## config.mk

```make
export PLATFORM = ihp-sg13g2
export DESIGN_NAME = sin_lut_arb
export DESIGN_NICKNAME = d
export VERILOG_FILES = /design/src/rtl/sin_lut_arb_pkg.sv /design/src/rtl/sin_lut_arb_rr_arbiter.sv /design/src/rtl/sin_lut_arb.sv
export SDC_FILE = /design/constraint.sdc
export NUM_CORES = 1
export LEC_CHECK = 0
export BUFFER_PORTS_ARGS = -buffer_cell sg13g2_buf_2
export CAP_MARGIN = 5
export CORE_MARGIN = 25
export CORE_UTILIZATION = 50
export CTS_BUF_LIST = sg13g2_buf_16
export DETAILED_ROUTE_END_ITERATION = 8
export MAX_ROUTING_LAYER = Metal4
export PLACE_DENSITY = 0.87
export SLEW_MARGIN = 0
export SYNTH_ARGS = -nofsm -noshare
export SYNTH_HDL_FRONTEND = slang
export SYNTH_SLANG_ARGS = --single-unit
```

## constraint.sdc

```tcl
create_clock -name clk -period 1.4 [get_ports clk]
set_input_delay 0.14 -clock clk [delete_from_list [all_inputs] [get_ports clk]]
set_output_delay 0.14 -clock clk [all_outputs]
set_load 0.05 [all_outputs]
```

## src/rtl/sin_lut_arb_pkg.sv

```systemverilog
// Shared widths and types for the sine LUT arbiter slice.
// Defaults match the 512 x 16 sine ROM feeding four tone voices.
package sin_lut_arb_pkg;

    localparam int N_REQ_DEF     = 4;
    localparam int ADDR_BITS_DEF = 9;
    localparam int SIG_BITS_DEF  = 16;
    localparam int ROM_LAT_DEF   = 1;

    typedef logic [ADDR_BITS_DEF-1:0]      lut_addr_t;
    typedef logic [SIG_BITS_DEF-1:0]       lut_data_t;
    typedef logic [$clog2(N_REQ_DEF)-1:0]  voice_id_t;

    // Width of an encoded voice index; never narrower than one bit.
    function automatic int id_bits(input int n);
        return (n < 2) ? 1 : $clog2(n);
    endfunction

endpackage

```

## src/rtl/sin_lut_arb_rr_arbiter.sv

```systemverilog
// Round-robin arbiter: pointer register plus one-hot grant and encoded winner id.
// Latency: grant is combinational from req and pointer; pointer updates on the grant edge.
// Backpressure: none; a requester simply waits until the rotating search reaches it.
module sin_lut_arb_rr_arbiter
    import sin_lut_arb_pkg::*;
#(
    parameter  int N_REQ = N_REQ_DEF,
    localparam int ID_W  = id_bits(N_REQ)
) (
    input  logic             clk,
    input  logic             reset_n,
    input  logic [N_REQ-1:0] req,
    output logic [N_REQ-1:0] gnt,
    output logic             gnt_vld,
    output logic [ID_W-1:0]  gnt_id
);

    logic [ID_W-1:0] ptr;
    logic [ID_W-1:0] idx;

    // Grants are held off while reset is asserted so no transfer is accepted then.
    always_comb begin
        gnt     = '0;
        gnt_vld = 1'b0;
        gnt_id  = '0;
        idx     = '0;
        for (int off = 0; off < N_REQ; off++) begin
            idx = ID_W'((int'(ptr) + off) % N_REQ);
            if (!gnt_vld && reset_n && req[idx]) begin
                gnt_vld  = 1'b1;
                gnt_id   = idx;
                gnt[idx] = 1'b1;
            end
        end
    end

    always_ff @(posedge clk or negedge reset_n) begin
        if (!reset_n) begin
            ptr <= '0;
        end else if (gnt_vld) begin
            ptr <= (gnt_id == ID_W'(N_REQ - 1)) ? '0 : gnt_id + 1'b1;
        end
    end

endmodule

```

## src/rtl/sin_lut_arb.sv

```systemverilog
// Shares one synchronous sine ROM among N_REQ voices and returns tagged samples in grant order.
// Latency: grant to rd_valid is 2+ROM_LAT cycles; one lookup per cycle aggregate.
// Backpressure: none; voices wait on gnt, returned samples cannot be stalled.
module sin_lut_arb
    import sin_lut_arb_pkg::*;
#(
    parameter int N_REQ     = N_REQ_DEF,
    parameter int ADDR_BITS = ADDR_BITS_DEF,
    parameter int SIG_BITS  = SIG_BITS_DEF,
    parameter int ROM_LAT   = ROM_LAT_DEF
) (
    input  logic                       clk,
    input  logic                       reset_n,
    input  logic [N_REQ-1:0]           req,
    input  logic [N_REQ*ADDR_BITS-1:0] addr,
    output logic [N_REQ-1:0]           gnt,
    output logic [N_REQ-1:0]           rd_valid,
    output logic [SIG_BITS-1:0]        rd_data,
    output logic                       rom_rd,
    output logic [ADDR_BITS-1:0]       rom_addr,
    input  logic [SIG_BITS-1:0]        rom_q
);

    localparam int ID_W = id_bits(N_REQ);

    logic                 gnt_vld;
    logic [ID_W-1:0]      gnt_id;
    logic [ADDR_BITS-1:0] sel_addr;
    logic [N_REQ-1:0]     ret_onehot;

    // Stage 0 is aligned with rom_rd; stage ROM_LAT is aligned with valid rom_q.
    logic [ROM_LAT:0]     vld_sr;
    logic [ID_W-1:0]      id_sr [ROM_LAT+1];

    sin_lut_arb_rr_arbiter #(
        .N_REQ   (N_REQ)
    ) u_arb (
        .clk     (clk),
        .reset_n (reset_n),
        .req     (req),
        .gnt     (gnt),
        .gnt_vld (gnt_vld),
        .gnt_id  (gnt_id)
    );

    assign sel_addr   = addr[int'(gnt_id)*ADDR_BITS +: ADDR_BITS];
    assign ret_onehot = N_REQ'(1) << id_sr[ROM_LAT];
    assign rom_rd     = vld_sr[0];

    always_ff @(posedge clk or negedge reset_n) begin
        if (!reset_n) begin
            rom_addr <= '0;
            vld_sr   <= '0;
            for (int i = 0; i <= ROM_LAT; i++) begin
                id_sr[i] <= '0;
            end
            rd_valid <= '0;
            rd_data  <= '0;
        end else begin
            if (gnt_vld) begin
                rom_addr <= sel_addr;
            end
            vld_sr   <= {vld_sr[ROM_LAT-1:0], gnt_vld};
            id_sr[0] <= gnt_id;
            for (int i = 1; i <= ROM_LAT; i++) begin
                id_sr[i] <= id_sr[i-1];
            end
            rd_valid <= vld_sr[ROM_LAT] ? ret_onehot : '0;
            if (vld_sr[ROM_LAT]) begin
                rd_data <= rom_q;
            end
        end
    end

endmodule

```

# After elaboration in Yosys (flattened, before gate mapping)

Cells that the tools add are included.

Register bits: 37
Bits of input ports: 58

Add/subtract/negate cells: 4
$mul: 1
$lt $le $gt $ge: 8
Eq/ne operators: 1
Shifts and indexed selects: 2
Mux-type cells: 30
Bitwise logic cells: 3
Reductions and logical operators: 14

Operators by type and width:

| kind                                                                   | count |
|---|---|
| 36-bit by 7-bit variable part select with 9-bit output                 | 1 |
| 4-bit two-way mux                                                      | 5 |
| 2-bit by 3-bit < comparator with 1-bit output (second input constant)  | 4 |
| 1-bit two-way mux                                                      | 12 |
| 4-bit bitwise OR                                                       | 3 |
| 1-bit logical AND                                                      | 11 |
| 2-bit two-way mux                                                      | 5 |
| 1-bit binary-select mux with 2-bit select                              | 4 |
| 1-bit demux with 2-bit select                                          | 4 |
| 2-bit by 1-bit >= comparator with 1-bit output (second input constant) | 4 |
| 2-bit by 4-bit multiplier with 6-bit output (second input constant)    | 1 |
| 2-bit by 1-bit adder with 2-bit output (second input constant)         | 2 |
| 2-bit adder (second input constant)                                    | 2 |
| 1-bit by 2-bit left shift with 4-bit output (first input constant)     | 1 |
| 1-bit logical NOT                                                      | 3 |
| 2-bit == test (second input constant)                                  | 1 |

# Longest topological paths before layout

Gate-level depths: netlist of run 1.

Depth in word-level cells: 18
Mapped depth: 9
Gate-level depth less buffers: 6

# Modules after synthesis

A second synthesis of run 1 with hierarchy kept.

Cell total of the unflattened synthesis: 212
Area total of the unflattened synthesis: 3907.8 um^2

Modules (own cells, without submodules):

| module                 | instances | cells an instance | area each (um^2) | seq. area each (um^2) |
|---|---|---|---|---|
| sin_lut_arb            | 1         | 110               | 2801.1           | 1714.6 |
| sin_lut_arb_rr_arbiter | 1         | 102               | 1106.7           | 98.0 |

# Worst setup path before layout of run 1

OpenSTA, ideal clock, no wires.

Path kind: input -> output
From: input port reset_n
To: output port gnt[0]
Arrival: 1.155 ns
Data required time: 1.260 ns
Setup slack: 0.105 ns
Cell stages on the path: 7
Path buffers: 3
Cell sequence: buf_2 inv_1 nor2_1 buf_2 buf_2 a21oi_1 o21ai_1

Cells in the longest elaborated chain, start to end: 14

RTL lines:

| item                            | line                         | RTL |
|---|---|---|
| start, declared                 | sin_lut_arb.sv:13            | `input logic reset_n,` |
| 1-bit logical AND               | sin_lut_arb_rr_arbiter.sv:29 | `if (!gnt_vld && reset_n && req[idx]) begin` |
| 1-bit two-way mux               | sin_lut_arb_rr_arbiter.sv:29 |  |
| 1-bit logical NOT               | sin_lut_arb_rr_arbiter.sv:29 |  |
| 1-bit logical AND (2 in series) | sin_lut_arb_rr_arbiter.sv:29 |  |
| 1-bit two-way mux               | sin_lut_arb_rr_arbiter.sv:29 |  |
| 1-bit logical NOT               | sin_lut_arb_rr_arbiter.sv:29 |  |
| 1-bit logical AND (2 in series) | sin_lut_arb_rr_arbiter.sv:29 |  |
| 1-bit two-way mux               | sin_lut_arb_rr_arbiter.sv:29 |  |
| 1-bit logical NOT               | sin_lut_arb_rr_arbiter.sv:29 |  |
| 1-bit logical AND (2 in series) | sin_lut_arb_rr_arbiter.sv:29 |  |
| 4-bit two-way mux (*)           | sin_lut_arb_rr_arbiter.sv:29 |  |
| end, declared                   | sin_lut_arb.sv:16            | `output logic [N_REQ-1:0] gnt,` |

Every way passes the cells marked *; elsewhere a longest branch is shown, timed or not.

# Final worst setup path of run 1

From: register u_arb.ptr[0]
To: output port gnt[1]

Cells in the longest elaborated chain, start to end: 16

RTL lines:

| item                                                                                                   | line                         | RTL |
|---|---|---|
| start, declared                                                                                        | sin_lut_arb_rr_arbiter.sv:18 | `logic [ID_W-1:0] ptr;` |
| start signal, assigned                                                                                 | sin_lut_arb_rr_arbiter.sv:41 | `ptr <= (gnt_id == ID_W'(N_REQ - 1)) ? '0 : gnt_id + 1'b1;` |
| parallel branches: the longest is 15 deep, another holds 2-bit by 3-bit < comparator with 1-bit output | -                            |  |
| 4-bit two-way mux (*)                                                                                  | sin_lut_arb_rr_arbiter.sv:29 |  |

Every way passes the cells marked *. The select of a mux whose other input is x is not followed.

==> results_dict.tcl, run 1 <==
set metrics [dict create \
    synth_area_um2 4590 \
    dpl_worst_slack_ns 0.00632 \
    grt_overflow 0 \
    p_comb_share_pct 39.3 \
    p_leak_nw 198 \
    reg2regPathDepth 7 \
    synth_area_leaders "dfrbpq_1, nand4_1, a221oi_1" \
    area_growth_pct 35.3 \
    cts.sinks 37 \
    yosys.cell_types.count 26 \
    grt_usage_pct 11.1 \
    nets 499 \
    cts_tree "done" \
    synth_seq_cells 37 \
    hold_class "in -> reg" \
    tns_ns 0 \
    synth_top_cell_by_area "dfrbpq_1" \
    required_ns 1.26 \
    fin_crit_sh_pct 93.5 \
    core_area_um2 8620 \
    final_max_slew_viol_count 0 \
    die_w_um 146 \
    cp_max_fo 6 \
    worstHoldStart "rom_q[7]" \
    routed_wl_um 12600 \
    first_global_vias 2901 \
    layout_commonest_cell "buf_2" \
    antenna_found_initial 0 \
    routed_via_density 6.72 \
    drc 0 \
    wire_per_inst_um 28.5 \
    grt_pass1_wl_um 19600 \
    worstReg2RegEnd "rom_addr[7]" \
    drtIter0Drc 311 \
    antenna_cells 0 \
    synth_nets 359 \
    cts_buffer_depth 2 \
    path_clk_slew_ns 0.02 \
    fanout_violations 0 \
    gp_congestion 0.743 \
    ys.warnings.count 1 \
    syn_inst 301 \
    numCtsBuffers 9 \
    worst_ep_arrival_time_ns 1.17 \
    relSlewSlack_pct 91.0 \
    crit_chain "and2_1 -> a22oi_1 -> a21oi_2 -> o21ai_1 -> o21ai_1 -> and2_1 -> buf_4" \
    critical_path_class "reg -> out" \
    nFillCells 410 \
    dp_hpwl_um 10300 \
    post-route-util_pct 72.0 \
    critPathCaptureType "output port" \
    worstSkewPairLatency_ns 0.16 \
    pwr-share-clk_pct 24.4 \
    setup_viol_count_final 0 \
    rrSetupSlack_ns 0.11 \
    power_switching_mw 1.71 \
    rsz0062_at_grt "yes" \
    dr.pass1.iters 4 \
    seq_power_share_pct 36.3 \
    drive_above_1_share_pct 30.1 \
    powerDensity_nw_per_um2 841 \
    status "complete, no violations" \
    vias 2969 \
    swShare_pct 32.8 \
    fp.dieH_um 146 \
    fmax_ghz 0.764 \
    worst_pin_slew_ns 0.227 \
    reg2reg_from "u_arb.ptr[0]" \
    root_buffer "buf_16" \
    fin_ws_ns 0.0914 \
    peakVddDrop_mv 11.6 \
    skew_ns 0.00125 \
    grt_max_degree 9 \
    io_buffers 91 \
    rows 24 \
    p_int_mw 3.51 \
    die_area_um2 21300 \
    well_tap_count 0 \
    cp_slowest_cell "dfrbpq_1" \
    layout_common_cells "buf_2, nand4_1, buf_1" \
    layout_min_cycle_time_ns 1.31 \
    pin_count 92 \
    syn_area_per_cell_um2 15.2 \
    ys_seq_area_share_pct 39.5 \
    cp_slowest_stage_delay_ns 0.23 \
    postRouteAntennaNets 0 \
    hold_path_depth 2 \
    start_util_pct 53.2 \
    synth_top_area_share_pct 39.5 \
    cap_viol_max_count 0 \
    startpoint_type "flip-flop" \
    hold_viol_final 0 \
    hold_end "rd_data[7]" \
    cts.htree.levels 3 \
]
==> how the worst max path moves through the flow <==
stage / startpoint / endpoint / slack, ns / cells past startpoint
finish: u_arb.ptr[0] / gnt[1] / 0.09 / 7
global route: u_arb.ptr[0] / gnt[3] / -0.01 / 6
CTS: u_arb.ptr[1] / rom_addr[6] / 0.02 / 8
detailed placement: reset_n / rom_addr[7] / 0.006 / 9
global placement: reset_n / rom_addr[7] / 0.02 / 9
floorplan: reset_n / gnt[0] / 0.11 / 7
==> power by group through the flow <==
stage | Clock (mW) | Sequential, mW | Combinational [mW]
2_1_floorplan | 0 | 2.20 | 0.983
3_3_place_gp | 0 | 1.88 | 1.90
3_5_place_dp | 0 | 1.89 | 1.93
4_1_cts | 1.29 | 1.89 | 1.94
5_1_grt | 1.33 | 1.92 | 2.23
6_report | 1.28 | 1.90 | 2.05
==> through the flow <==
step / cells / area [um2] / power [mW] / hold slack, ns
finish: 442 / 6210 / 5.23 / 0.176
global placement: 426 / 5680 / 3.78 / 0.186
detailed placement: 426 / 5680 / 3.83 / 0.184
floorplan: 301 / 4590 / 3.19 / 0.184
global route: 442 / 6210 / 5.49 / 0.166
CTS: 438 / 6100 / 5.12 / 0.168
==> layout make-up <==
class                           count  area [um2]  area share [%]
Timing Repair Buffer              158        1460            23.5
Multi-Input combinational cell    229        2480            39.9
Clock inverter                      3        16.3           0.263
Inverter                            6        32.7           0.526
Clock buffer                        9         408            6.57
Sequential cell                    37        1810            29.2
==> cells by family (layout without fill, tap and decap cells) <==
kind of cell	after synthesis	count (layout)	share of synthesized area, %
DFF	37	37	39.5
buffers and inverters	35	176	6.72
muxes	16	16	6.33
and+or+nand+nor	143	143	29.7
AOI/OAI and AO/OA	70	70	17.7
==> Yosys cell counts, drive strengths merged <==
cell and number:
a22oi 4, inv 6, nand4 56, a221oi 28, and3 1, nor3 1
and2 26, nand3b 2, nand2 23, nor4 3, nor2b 7, mux2 16
a21o 2, buf 29, nand2b 4, or4 2, a21oi 6, dfrbpq 37
o21ai 30, nand3 2, or2 1, nor2 15
==> registers in the layout, indices dropped and copies added (netlist names) <==
register / count
vld_sr: 2
rom_addr: 9
rd_data: 16
id_sr: 4
u_arb.ptr: 2
rd_valid: 4
==> critical path: cells and delay by family, from the launching register on <==
kind	cells	cell delay, ns
AO/OA/AOI/OAI	4	0.41
flip-flops	1	0.23
buffers and inverters	1	0.12
AND/OR/NAND/NOR	2	0.25
==> timing repair <==
| item | CTS | global route |
|---|---|---|
| hold buffers | 0 | 0 |
| endpoints found under the hold margin | 0 | 0 |
| setup buffers | 0 | 4 |
| gates resized for setup | 0 | 21 |
| endpoints found under the setup margin | 0 | 11 |
==> per-layer routing <==
layer / wire length (um) / vias up / GRT usage, %
Metal1: - / 1469 / -
Metal2: 5610 / 1369 / 19.1
Metal3: 6260 / 131 / 13.6
Metal4: 721 / 0 / 0
Metal5: 0 / - / -
Note: power is estimated with default switching activity, not from simulation.
==> inputs of run 2 (changes only) <==
==> constraint.sdc (replaced) <==
create_clock -name clk -period 1.4 [get_ports clk]
set_input_delay 0.21 -clock clk [delete_from_list [all_inputs] [get_ports clk]]
set_output_delay 0.21 -clock clk [all_outputs]
set_load 0.05 [all_outputs]
==> run 2 against run 1 <==
The run now ends with setup timing unresolved. Setup slack got worse by 0.13 ns. Combinational power increased by 13%. Core utilization increased by 3.0 points. Sequential share of layout area decreased by 1.1 points. Cell area increased by 4.1%. Critical path depth increased by 1.
==> results_dict.tcl, run 2 (same netlist as run 1, synthesis figures left out) <==
set metrics [dict create \
    grt_use_metal3_pct 13.8 \
    skew_ns 0.00356 \
    placed_cell_area_um2 5770 \
    startpoint_type "flip-flop" \
    final_max_slew_viol_count 0 \
    worst_ep_arrival_time_ns 1.23 \
    fin_crit_sh_pct 103 \
    fmax_ghz 0.694 \
    drive_above_1_share_pct 31.2 \
    path_clk_slew_ns 0.02 \
    layout_min_cycle_time_ns 1.44 \
    nets 518 \
    antenna_found_initial 0 \
    layout_commonest_cell "buf_2" \
    wire_per_inst_um 28.4 \
    rows 24 \
    rsz0062_at_grt "yes" \
    cap_viol_max_count 0 \
    first_global_vias 3027 \
    cts.sinks 37 \
    hold_slack_ns 0.191 \
    fin_ws_ns -0.0409 \
    worstSkewPairLatency_ns 0.16 \
    drc 0 \
    cp_slowest_cell "dfrbpq_2" \
    powerDensity_nw_per_um2 845 \
    cp_max_fo 8 \
    post-route-util_pct 75.0 \
    metal2_usage_pct 18.8 \
    regMostFlops "rd_data" \
    vias 3119 \
    dpl_worst_slack_ns 0.0150 \
    dr.pass1.iters 5 \
    dp_hpwl_um 10200 \
    well_tap_count 0 \
    area_growth_pct 41.0 \
    drtIter0Drc 292 \
    die_w_um 146 \
    crit_chain "buf_8 -> nand3b_1 -> o21ai_1 -> and2_2 -> o21ai_1 -> o21ai_1 -> and2_1 -> buf_8" \
    fp.dieH_um 146 \
    antenna_cells 0 \
    grt.busiest_layer "Metal2" \
    grt_max_degree 9 \
    fanout_violations 0 \
    cp_common_cell "o21ai_1" \
    cp_slowest_stage_delay_ns 0.19 \
    cts.htree.levels 3 \
    violations "setup timing" \
    cts_buffer_depth 2 \
    setup_viol_count_final 2 \
    cts_tree "done" \
    p_leak_nw 191 \
    grt_pass1_wl_um 19600 \
    hold_viol_final 0 \
    status "finished, violations left" \
    layout_common_cells "buf_2, nand4_1, buf_1" \
    peakVddDrop_mv 9.54 \
    start_util_pct 53.2 \
    worst_pin_slew_ns 0.216 \
    grt_overflow 0 \
    core_area_um2 8620 \
    pin_count 92 \
    critPathCaptureType "output port" \
    largest_reg_flops 16 \
    grt_usage_pct 11.1 \
    top_regs "rd_data: 16 flops, rom_addr: 9 flops" \
    critical_path_class "reg -> out" \
    grtUsagemetal4_pct 0 \
    die_area_um2 21300 \
    io_buffers 91 \
    root_buffer "buf_16" \
    hold_class "reg -> reg" \
    postRouteAntennaNets 0 \
    gp_congestion 0.736 \
    routed_wl_um 13100 \
    numCtsBuffers 9 \
    final_area_um2 6470 \
    routed_via_density 6.77 \
    required_ns 1.19 \
    relSlewSlack_pct 91.4 \
]
run 2: changes by cell type in the layout (fill, tap and decap cells not counted), moves of 2 or more:
cell | previous run | this run
buf_1 | 42 | 54
buf_8 | 4 | 12
buf_4 | 8 | 5
and2_1 | 26 | 24
and2_2 | 0 | 2
buf_2 | 104 | 106
inv_1 | 9 | 7
inv_2 | 0 | 2
run 2: metrics by stage:
stage          power (mW)  TNS (ns)  instances
2_1_floorplan        3.19         0        301
3_3_place_gp         3.85         0        434
3_5_place_dp         3.89         0        434
4_1_cts              5.24         0        449
5_1_grt              5.73    -0.851        461
6_report             5.47   -0.0589        461
run 2: power by group:
part           switching [mW]  internal [mW]  total (mW)
clock                   0.338          0.938        1.28
sequential             0.0932           1.79        1.88
combinational            1.35          0.954        2.31
run 2: area by class of cell:
| class | count | area, um2 |
|---|---|---|
| repair buffers | 177 | 1710 |
| fillers | 386 | 2150 |
| clock inverters | 3 | 16.3 |
| flip-flops and latches | 37 | 1820 |
| multi-input cells | 229 | 2480 |
| inverters | 6 | 36.3 |
| clock buffers | 9 | 408 |
run 2: per-layer routing:
metal / wire, um / share of wire (%)
Metal5: 0 / 0
Metal4: 755 / 5.8
Metal3: 6400 / 49
Metal2: 5960 / 45
run 2: worst paths after layout:
path | start | endpoint | slack [ns] | cells after the start
worst max register to register | u_arb.ptr[0] | rom_addr[1] | 0 | 9
min in group asynchronous | reset_n | rom_addr[0] | 0.42 | 2
worst min-delay path | id_sr[2] | id_sr[0] | 0.19 | 0
max in group asynchronous | reset_n | id_sr[2] | 0.65 | 3
worst min register to register | id_sr[2] | id_sr[0] | 0.19 | 0
worst max-delay path | u_arb.ptr[1] | gnt[3] | -0.04 | 8
run 2: what timing repair did:
item | CTS | global route
setup endpoints to repair | 2 | 13
cloned | 0 | 0
setup buffers | 3 | 12
pin swaps | 4 | 31
hold buffers | 0 | 0
gates resized for setup | 6 | 27
run 2: critical path: cells and delay by family (launching register included):
kind / cells / cell delay [ns]
AO/OA/AOI/OAI: 3 / 0.30
buffers and inverters: 2 / 0.17
flip-flops: 1 / 0.19
AND/OR/NAND/NOR: 3 / 0.40
==> inputs of run 3 (changes only) <==
Settings changed: CORE_ASPECT_RATIO from default to 0.6.
==> run 3 against run 2 <==
The run still ends with setup timing unresolved. Wire length rose by 16%. Critical path type unchanged. Clock power about the same. Largest cell class unchanged. Critical path depth fell by 1. Cell area is 2.4% higher. Sequential power hardly changed. Clock skew decreased by 0.0011 ns. Global-route usage up 1.1 points.
==> results_dict.tcl, run 3 (same netlist as run 1, synthesis figures left out) <==
set metrics [dict create \
    worst_ep_arrival_time_ns 1.23 \
    hold_slack_ns 0.191 \
    required_ns 1.19 \
    rsz0062_at_grt "yes" \
    drc 0 \
    critPathCaptureType "output port" \
    layout_common_cells "buf_2, buf_1, nand4_1" \
    metal3_length_um 6570 \
    setup_viol_count_final 4 \
    root_buffer "buf_16" \
    well_tap_count 0 \
    powerDensity_nw_per_um2 844 \
    wl_metal4_um 1160 \
    worst_pin_slew_ns 0.340 \
    skew_ns 0.00248 \
    status "finished, violations left" \
    tns_ns -0.0771 \
    dpl_worst_slack_ns -0.125 \
    cts_tree "done" \
    drtIter0Drc 287 \
    grt_overflow 0 \
    grt_max_degree 9 \
    wire_per_inst_um 32.1 \
    dr.pass1.iters 4 \
    p_leak_nw 198 \
    layout_commonest_cell "buf_2" \
    critical_path_class "reg -> out" \
    power_switching_mw 1.90 \
    post-route-util_pct 75.1 \
    largest_reg_flops 16 \
    top_regs "rd_data: 16 flops, rom_addr: 9 flops" \
    fp.dieH_um 124 \
    pwr-share-clk_pct 23.1 \
    cap_viol_max_count 0 \
    dp_hpwl_um 11400 \
    violations "setup timing" \
    grt_pass1_wl_um 21900 \
    layout_min_cycle_time_ns 1.44 \
    startpoint_type "flip-flop" \
    rows 19 \
    fanout_violations 0 \
    die_w_um 174 \
    fin_ws_ns -0.0374 \
    pin_count 92 \
    routed_via_density 7.01 \
    vias 3332 \
    regMostFlops "rd_data" \
    final_max_slew_viol_count 0 \
    core_area_um2 8830 \
    metal2Wirelength_um 7500 \
    fin_crit_sh_pct 103 \
    path_clk_slew_ns 0.02 \
    cp_max_fo 7 \
    nets 532 \
    drive_above_1_share_pct 30.7 \
    gp_congestion 0.672 \
    p_comb_share_pct 42.7 \
    hold_viol_final 0 \
    die_area_um2 21600 \
    p_int_mw 3.68 \
    hold_class "reg -> reg" \
    worstSkewPairLatency_ns 0.16 \
    antenna_found_initial 0 \
    first_global_vias 3148 \
    cts.htree.levels 3 \
    nFillCells 374 \
    relSlewSlack_pct 86.4 \
    swShare_pct 34.1 \
    antenna_cells 0 \
    fmax_ghz 0.696 \
    numCtsBuffers 9 \
    cts_buffer_depth 2 \
    routed_wl_um 15200 \
    start_util_pct 52.0 \
    cts.sinks 37 \
    peakVddDrop_mv 11.9 \
    seq_power_share_pct 34.2 \
    io_buffers 91 \
    grt_usage_pct 12.2 \
    area_growth_pct 44.4 \
    postRouteAntennaNets 0 \
    holdBufCountCts 0 \
]
-- run 3: cell types whose count changed in the layout (fill, tap and decap cells not counted), sizes merged --
cell  change
buf      +14
-- run 3: metal layers --
| metal | part of all wire, % | track usage, % | vias up |
|---|---|---|---|
| Metal1 | - | - | 1536 |
| Metal2 | 49 | 21.8 | 1577 |
| Metal3 | 43 | 13.8 | 219 |
| Metal4 | 7.6 | 0.596 | 0 |
| Metal5 | 0 | - | - |
-- run 3: per-stage QoR --
step / area, um2 / cells / power (mW)
global route: 6620 / 475 / 5.82
CTS: 6370 / 462 / 5.30
global placement: 5880 / 446 / 3.86
finish: 6620 / 475 / 5.59
detailed placement: 5880 / 446 / 3.93
floorplan: 4590 / 301 / 3.19
-- run 3: final timing paths --
kind / slack [ns] / cells past startpoint / end / startpoint
setup / recovery: -0.04 / 7 / gnt[1] / u_arb.ptr[0]
hold / removal: 0.19 / 0 / id_sr[1] / id_sr[3]
setup reg to reg: -0.01 / 7 / rom_addr[4] / u_arb.ptr[0]
hold reg to reg: 0.19 / 0 / id_sr[1] / id_sr[3]
max in group asynchronous: 0.20 / 5 / rd_data[13] / reset_n
min in group asynchronous: 0.40 / 2 / rom_addr[0] / reset_n
-- run 3: power by group through the flow --
stage	combinational (mW)	clock, mW	sequential (mW)
after detailed placement	2.03	0	1.90
after floorplan	0.983	0	2.20
after CTS	2.09	1.30	1.90
after global routing	2.55	1.34	1.93
after global placement	1.96	0	1.90
final	2.39	1.29	1.91
-- run 3: final cells by class --
| type | instances | area (um2) | area share [%] |
|---|---|---|---|
| multi-input cells | 229 | 2500 | 37.8 |
| repair buffers | 191 | 1850 | 27.9 |
| flip-flops and latches | 37 | 1820 | 27.4 |
| clock buffers | 9 | 408 | 6.16 |
| inverters | 6 | 34.5 | 0.520 |
| clock inverters | 3 | 16.3 | 0.247 |
-- run 3: repair_timing --
action                                  in CTS  in global routing
gates resized for setup                      7                 27
setup buffers                                4                 17
pin swaps                                    7                 19
endpoints found under the setup margin      12                 13
-- run 3: critical path, cell delays in order, from the launching register on --
cell and delay [ns]:
dfrbpq_2 0.21, buf_1 0.17, nor2b_1 0.10, buf_1 0.11, or4_1 0.19, o21ai_1 0.06, and2_1 0.13, buf_8 0.09
